[src/rtl/clk_div_multi_if.sv]
// -----------------------------------------------------------------------------
// clk_div_multi_if
// Bundles the per-channel control and status vectors of clk_div_multi.
//   EN      : per-channel run enable                      (master -> slave)
//   DIV_VAL : requested divisors, channel i at [i*CNT_W +: CNT_W]
//   LOAD    : per-channel strobe capturing DIV_VAL into the shadow divisor
//   CLK_out : registered divided clock per channel        (slave -> master)
//   TICK    : registered one-cycle period-start pulse per channel
//   PEND    : a shadow divisor is waiting to be applied
// The divider itself is the slave; the block that programs it is the master.
// -----------------------------------------------------------------------------
interface clk_div_multi_if #(
    parameter int NUM_CH = 4,
    parameter int CNT_W  = 16
);
    logic [NUM_CH-1:0]       EN;
    logic [NUM_CH*CNT_W-1:0] DIV_VAL;
    logic [NUM_CH-1:0]       LOAD;
    logic [NUM_CH-1:0]       CLK_out;
    logic [NUM_CH-1:0]       TICK;
    logic [NUM_CH-1:0]       PEND;

    modport master (
        output EN,
        output DIV_VAL,
        output LOAD,
        input  CLK_out,
        input  TICK,
        input  PEND
    );

    modport slave (
        input  EN,
        input  DIV_VAL,
        input  LOAD,
        output CLK_out,
        output TICK,
        output PEND
    );
endinterface

[src/rtl/clk_div_multi.sv]
// -----------------------------------------------------------------------------
// clk_div_multi
// Multi-channel synchronous programmable clock divider. Each channel runs a
// phase counter clocked by CLK and produces a near-50% divided waveform
// (CLK_out, high for ceil(D/2) cycles) plus a one-cycle TICK at the start of
// every period. Divisors are changed through a shadow register and only take
// effect at a period boundary, so CLK_out never produces a runt pulse.
//
// Ports:
//   CLK  : sole clock, rising edge
//   RST  : asynchronous active-high reset
//   SYNC : (only with CLKDIV_SYNC_EN) restarts all channels together
//   bus  : clk_div_multi_if.slave (EN, DIV_VAL, LOAD in; CLK_out, TICK, PEND out)
//
// Optional feature macro: CLKDIV_SYNC_EN adds the SYNC input.
// -----------------------------------------------------------------------------
module clk_div_multi #(
    parameter int NUM_CH  = 4,
    parameter int CNT_W   = 16,
    parameter int DIV_RST = 2
) (
    input  logic             CLK,
    input  logic             RST,
`ifdef CLKDIV_SYNC_EN
    input  logic             SYNC,
`endif
    clk_div_multi_if.slave   bus
);

    localparam logic [CNT_W-1:0] ONE     = {{(CNT_W-1){1'b0}}, 1'b1};
    localparam logic [CNT_W-1:0] DIV_INI = CNT_W'(DIV_RST);

    logic [NUM_CH-1:0] clk_out_vec;
    logic [NUM_CH-1:0] tick_vec;
    logic [NUM_CH-1:0] pend_vec;

    logic sync_w;
`ifdef CLKDIV_SYNC_EN
    assign sync_w = SYNC;
`else
    assign sync_w = 1'b0;
`endif

    genvar gi;
    generate
        for (gi = 0; gi < NUM_CH; gi++) begin : g_ch
            logic [CNT_W-1:0] p_q, p_d;
            logic [CNT_W-1:0] div_q, div_d;
            logic [CNT_W-1:0] shadow_q, shadow_d;
            logic             pend_q, pend_d;
            logic             clk_q, clk_d;
            logic             tick_q, tick_d;

            logic [CNT_W-1:0] div_in;
            logic [CNT_W-1:0] half;
            logic             en_in;
            logic             load_in;
            logic             wrap;

            assign div_in  = bus.DIV_VAL[gi*CNT_W +: CNT_W];
            assign en_in   = bus.EN[gi];
            assign load_in = bus.LOAD[gi];
            // ceil(D/2): number of high cycles in each period
            assign half    = div_q - (div_q >> 1);

            always_comb begin
                p_d      = p_q;
                div_d    = div_q;
                shadow_d = shadow_q;
                pend_d   = pend_q;
                clk_d    = clk_q;
                tick_d   = 1'b0;
                wrap     = 1'b0;

                if (sync_w) begin
                    // Park at all-ones so the next enabled edge is a period
                    // start in every channel; LOAD is ignored on this edge.
                    p_d   = '1;
                    clk_d = 1'b0;
                    if (pend_q) begin
                        div_d  = shadow_q;
                        pend_d = 1'b0;
                    end
                end else begin
                    if (en_in) begin
                        if (div_q == '0) begin
                            // Parked channel: outputs low, still a load point.
                            wrap  = 1'b1;
                            p_d   = '1;
                            clk_d = 1'b0;
                        end else begin
                            // >= (not ==) so a shrunken divisor forces a wrap.
                            wrap   = (p_q >= div_q - ONE);
                            p_d    = wrap ? '0 : p_q + ONE;
                            tick_d = wrap;
                            clk_d  = (p_d < half);
                        end
                    end
                    // Only a load already pending before this edge is applied;
                    // the wrap decision above used the old divisor.
                    if (wrap && pend_q) begin
                        div_d  = shadow_q;
                        pend_d = 1'b0;
                    end
                    // A fresh LOAD always wins the pending flag and the shadow.
                    if (load_in) begin
                        shadow_d = div_in;
                        pend_d   = 1'b1;
                    end
                end
            end

            always_ff @(posedge CLK or posedge RST) begin
                if (RST) begin
                    p_q      <= '1;
                    div_q    <= DIV_INI;
                    shadow_q <= DIV_INI;
                    pend_q   <= 1'b0;
                    clk_q    <= 1'b0;
                    tick_q   <= 1'b0;
                end else begin
                    p_q      <= p_d;
                    div_q    <= div_d;
                    shadow_q <= shadow_d;
                    pend_q   <= pend_d;
                    clk_q    <= clk_d;
                    tick_q   <= tick_d;
                end
            end

            assign clk_out_vec[gi] = clk_q;
            assign tick_vec[gi]    = tick_q;
            assign pend_vec[gi]    = pend_q;
        end
    endgenerate

    assign bus.CLK_out = clk_out_vec;
    assign bus.TICK    = tick_vec;
    assign bus.PEND    = pend_vec;

endmodule

[src/flat_wrapper.sv]
// flat-port wrapper written by rule: the top's interface ports become plain ports
module clk_div_multi_flat 
#(
    parameter int NUM_CH  = 4,
    parameter int CNT_W   = 16,
    parameter int DIV_RST = 2
)
  (CLK, RST, bus_EN, bus_DIV_VAL, bus_LOAD, bus_CLK_out, bus_TICK, bus_PEND);
  clk_div_multi_if #(.NUM_CH(NUM_CH), .CNT_W(CNT_W)) bus_i ();
  input  logic CLK;
  input  logic RST;
  input wire logic [$bits(bus_i.EN)-1:0] bus_EN;
  input wire logic [$bits(bus_i.DIV_VAL)-1:0] bus_DIV_VAL;
  input wire logic [$bits(bus_i.LOAD)-1:0] bus_LOAD;
  output wire logic [$bits(bus_i.CLK_out)-1:0] bus_CLK_out;
  output wire logic [$bits(bus_i.TICK)-1:0] bus_TICK;
  output wire logic [$bits(bus_i.PEND)-1:0] bus_PEND;
  assign bus_i.EN = bus_EN;
  assign bus_i.DIV_VAL = bus_DIV_VAL;
  assign bus_i.LOAD = bus_LOAD;
  assign bus_CLK_out = bus_i.CLK_out;
  assign bus_TICK = bus_i.TICK;
  assign bus_PEND = bus_i.PEND;
  clk_div_multi #(.NUM_CH(NUM_CH), .CNT_W(CNT_W), .DIV_RST(DIV_RST)) u_core (.CLK(CLK), .RST(RST), .bus(bus_i));
endmodule
[config.mk]
export PLATFORM = asap7
export DESIGN_NAME = clk_div_multi_flat
export DESIGN_NICKNAME = d
export VERILOG_FILES = /design/src/rtl/clk_div_multi_if.sv /design/src/rtl/clk_div_multi.sv /design/src/flat_wrapper.sv
export SDC_FILE = /design/constraint.sdc
export NUM_CORES = 1
export LEC_CHECK = 0
export BUFFER_PORTS_ARGS = -buffer_cell BUFx4_ASAP7_75t_R
export CAP_MARGIN = 20
export CORE_MARGIN = 1
export CORE_UTILIZATION = 49
export CORNER = WC
export DETAILED_ROUTE_END_ITERATION = 10
export PLACE_DENSITY = 0.76
export SETUP_SLACK_MARGIN = 40.0
export SLEW_MARGIN = 15
export SYNTH_ARGS = -nofsm -noshare
export SYNTH_HDL_FRONTEND = slang
export SYNTH_SLANG_ARGS = --single-unit
[constraint.sdc]
# times in ps, capacitances in fF
create_clock -name CLK -period 1836 [get_ports CLK]
set_clock_uncertainty 15 [all_clocks]
set_input_delay 183.6 -clock CLK [delete_from_list [all_inputs] [get_ports CLK]]
set_output_delay 183.6 -clock CLK [all_outputs]
set_load 2 [all_outputs]
; Yosys cells after proc, flatten, opt, wreduce, memory -nomap -nowiden
; Cells that the tools add are included.
[word_totals]
regBits = 204
inputBits = 74
output_inout_bits = 12
elab_cells = 92
[classes]
addsub = 12
n_lt_le_gt_ge = 8
muxes = 36
reduce_logical = 12
[op_table]
columns = op, count
row1 = $mux W16, 8
row2 = $add A16 B1 Y16 const B, 4
row3 = $ge A16 B16 Y1, 4
row4 = $logic_not A16 Y1, 4
row5 = $lt A16 B16 Y1, 4
row6 = $sub A16 B1 Y16 const B, 4
row7 = $sub A16 B15 Y16, 4
row8 = $mux W1, 28
row9 = $reduce_bool A2 Y1, 4
row10 = $logic_and A1 B1 Y1, 4

; Longest topological paths before layout
[depth]
word_depth = 7
mapped_depth = 17
ltp_nobuf = 12

; Worst setup path before layout
; OpenSTA, ideal clock, no wires.
[synth_path]
path_type = register to register
start = reg u_core.g_ch[2].div_q[8]
end = reg u_core.g_ch[2].div_q[5]
setup_ps = 34.4
t_arrival_ps = 818.4
required_time_ps = 1786.6
path_slack_ps = 968.2
path_stages_with_launch = 17
n_path_buf = 5
synth_period_minus_slack_ps = 867.8
cell_sequence = DFFASRHQNx1 BUFx3 AND4x1 AND3x1 XNOR2x2 AO221x1 AND5x1 OA211x2 OR3x1 OR2x2 BUFx6f BUFx3 AO21x1 NOR2x1 BUFx3 BUFx3 OA21x2
[synth_via]
elab_chain_cells = 5
elab_cells_between_ends = 6
[synth_rtl]
columns = element, line_no
row1 = "start, declared", clk_div_multi.sv:48  ; logic [CNT_W-1:0] div_q, div_d;
row2 = "start signal, assigned", clk_div_multi.sv:123  ; div_q <= div_d;
row3 = $sub A16 B1 Y16, clk_div_multi.sv:93  ; wrap = (p_q >= div_q - ONE);
row4 = $ge A16 B16 Y1, clk_div_multi.sv:93
row5 = $mux W1 *, clk_div_multi.sv:86  ; if (div_q == '0) begin
row6 = $mux W1 *, clk_div_multi.sv:85  ; if (en_in) begin
row7 = $logic_and A1 B1 Y1 *, clk_div_multi.sv:101  ; if (wrap && pend_q) begin
; Mark *: on every way between the ends. The rest lies on a longest branch, timed or not.
; A chain may end at the register's enable or synchronous reset.

; Worst setup path in the final report
[layout_path]
start = reg u_core.g_ch[2].div_q[4]
end = reg u_core.g_ch[2].div_q[13]
; The elaborated chain is that of the path after synthesis.

==> key figures <==
Clocking
  • Root Buffer Master: BUFx8
  • Setup bufs post-CTS: 0
  • Hold buffers post-CTS: 0
  • Number of gates resized after CTS: 0
  • Worst-skew pair later-pin latency: 120 ps
  • CTS clk-pin slew, worst paths: 21 ps
  • Clock buffer depth: 3
  • # clock sinks: 204
  • H-tree depth: 1
  • CTS tree: built
  • TritonCTS Buffers: 15

STA
  • Final setup viols: 0
  • Final Hold Vio Count: 0
  • Tmin final: 1024 ps
  • Slew @ Worst Pin: 248 ps
  • Slew headroom: 22.3%
  • Setup TNS: 0 ps
  • Slew Limit Fails: 0
  • RSZ-0062 raised after global routing: no
  • F_max: 976 MHz
  • Crit share post-route: 55.8%

Synthesis
  • Number of distinct library cells after synthesis: 44
  • Seq/Total Area, Yosys: 29.2%
  • Yosys top cell area share: 29.2%
  • Synthesis warning total: 1
  • Mapped cell area: 264 um^2
  • Yosys top cell by area: DFFASRHQNx1
  • #FFs+latches synth: 204
  • Syn avg cell area: 0.129 um^2
  • Post-Synthesis Cells: 2,048
  • Ys flop type: DFFASRHQNx1
  • Synth top area cells: DFFASRHQNx1, OA21x2, XNOR2x2
  • Fraction of registers with async set/reset: 100%

Drt
  • Via density: 8.07
  • M3 routed WL: 2650 um
  • Total routed wirelength: 5050 um
  • Remaining antenna violation count after routing: 0
  • # DRC: 0
  • M2 wire length: 1900 um
  • Detailed Routing Iterations Pass 1: 6
  • Routed WL per cell: 2.13 um
  • Via Count: 19,108
  • Initial DRC count: 485
  • M4 routed WL: 415 um

Floorplan
  • Die height: 25.2 um
  • Die area: 637 um^2
  • Starting Density: 49.7%
  • IO Count: 86
  • Die X: 25.2 um
  • Total core area: 532 um^2
  • Std-Cell Rows: 85

Placement
  • Port buffer count: 85
  • Dpl cell area: 275 um^2
  • DP HPWL: 3830 um
  • Placed cells: 2,346
  • Gp weighted congestion: 0.601

Worst setup path
  • Worst EP arrival: 1097 ps
  • Bufs and invs on worst path: 1
  • Crit path max-delay cell type: DFFASRHQNx1
  • Critical Path End Type: flip-flop
  • Reg2Reg Launch Point: u_core.g_ch[2].div_q[4]$_DFFE_PP0P_
  • Critical path's most frequent cell: AO21x1
  • Critical path required time: 1909 ps
  • CP Class: flip-flop to flip-flop
  • CP Cell Sequence: AND5x2 > AND2x2 > XNOR2x2 > AO21x1 > OA33x2 > OA211x2 > OR3x1 > OR2x2 > AO21x1 > NOR2x1 > BUFx2 > OA21x2
  • Type of origin of the critical path: flip-flop
  • Crit-path max cell delay: 129 ps
  • Worst-path fanout max: 36
  • Worst path top cell family by delay: simple AND/OR/NAND/NOR gates
  • Start point of the critical path: u_core.g_ch[2].div_q[4]$_DFFE_PP0P_

Power and ir drop
  • Power Dens Cells: 2900 nW/um^2
  • Switching Fraction: 42.9%
  • Net Sw Power: 0.000350 W
  • Clk network pwr share: 10.4%
  • Pint: 0.000463 W
  • Flop pwr share: 27.1%
  • Max rail drop VDD: 0.961 mV
  • Logic gate share of total power: 62.5%
  • Leakage power: 2810 nW

GRT
  • Global-route wire length before repair: 8280 um
  • Gr usage total: 9.39%
  • Largest net degree at the start of global routing: 57
  • Vias in the first global route: 17,150
  • Grt total ovfl: 0

Cells and area
  • Commonest non-fill, non-tap cell in the layout: OA21x2
  • Core Util, Final: 52.8%
  • Fin area: 281 um^2
  • Layout overhead on the synthesized area: 6.19%
  • Diodes inserted: 0
  • Commonest non-fill, non-tap cells in the layout: OA21x2, DFFASRHQNx1, TIEHIx1
  • Finished Layout Cells: 2,369
  • Nets: 2,267
  • Fraction of layout cells with a size suffix above 1: 32.2%

Outcome
  • Status: finished clean

Min path
  • Min-Delay Path Class: flip-flop to flip-flop
  • Hold path startpoint: u_core.g_ch[1].shadow_q[1]$_DFFE_PP1P_

Job
  • Max cap viols: 0
==> synth_stat cells (43+ instances only) <==
master and count:
AND2x2 88, AND3x1 77, AO21x1 174, AOI21x1 70
BUFx2 150, DFFASRHQNx1 204, INVx1 152, NAND2x1 173
NOR2x1 61, OA21x2 205, OAI21x1 43, OR2x2 60
OR3x1 82, XNOR2x2 126
==> per-stage QoR <==
stage                     total power [W]  setup slack, ps  hold slack (ps)
final                            0.000815              812             83.0
after global routing             0.000848              768             83.3
after CTS                        0.000814              819             82.2
after detailed placement         0.000729              823             84.6
after global placement           0.000720              839             84.5
after floorplan                  0.000696              204             81.1
==> final cells by class <==
type	instances	area (um^2)
clock inverter	6	1.37
fill	2761	251
timing repair buffer	94	9.46
tie	204	8.92
clock buffer	17	4.65
tap	170	4.96
inverter	152	6.75
multi-input combinational	1522	167
sequential	204	77.3
==> power groups by stage <==
| stage | Combinational, W | Sequential (W) | Clock (W) |
|---|---|---|---|
| global route | 0.000533 | 0.000226 | 0.0000896 |
| CTS | 0.000507 | 0.000221 | 0.0000862 |
| finish | 0.000510 | 0.000221 | 0.0000846 |
| detailed placement | 0.000506 | 0.000223 | 0 |
| global placement | 0.000499 | 0.000221 | 0 |
| floorplan | 0.000523 | 0.000172 | 0 |
==> layer usage <==
metal | up-vias | GRT usage (%) | part of all wire (%)
M1 | 7325 | - | -
M2 | 10748 | 22.3 | 38
M3 | 959 | 20.2 | 52
M4 | 76 | 1.51 | 8.2
M5 | 0 | 1.35 | 1.8
M6 | 0 | 0 | 0
M7 | - | 0 | 0
==> logic make-up after synthesis <==
group | count (synthesis) | share of synthesized area (%)
other | 1 | 0.0165
AO/OA/AOI/OAI | 692 | 30.0
buffers and inverters | 321 | 7.45
adder cells (fa/ha/maj) | 10 | 0.496
XOR/XNOR | 146 | 8.85
flip-flops | 204 | 29.2
AND/OR/NAND/NOR | 674 | 23.9
==> final timing paths <==
path	to	slack, ps	depth (start not counted)
worst min register to register	u_core.g_ch[1].div_q[1]$_DFFE_PP1P_	83	2
worst max-delay path	u_core.g_ch[2].div_q[13]$_DFFE_PP0P_	812	12
worst min-delay path	u_core.g_ch[1].div_q[1]$_DFFE_PP1P_	83	2
min in group asynchronous	u_core.g_ch[1].shadow_q[0]$_DFFE_PP0P_	106	2
worst max register to register	u_core.g_ch[2].div_q[13]$_DFFE_PP0P_	812	12
max in group asynchronous	u_core.g_ch[2].p_q[12]$_DFFE_PP1P_	1312	4
==> state kept, by name, indices dropped and copies added, names as in the netlist <==
| register | cells |
|---|---|
| u_core.g_ch.div_q | 64 |
| u_core.g_ch.p_q | 64 |
| u_core.g_ch.shadow_q | 64 |
| u_core.g_ch.clk_q | 4 |
| u_core.g_ch.pend_q | 4 |
| u_core.g_ch.tick_q | 4 |
==> tightest hold or removal path: stages (launching register included) <==
cell and delay [ps]:
DFFASRHQNx1 88, NAND2x1 17, OA21x2 24
Power figures use the tool's default switching activity.
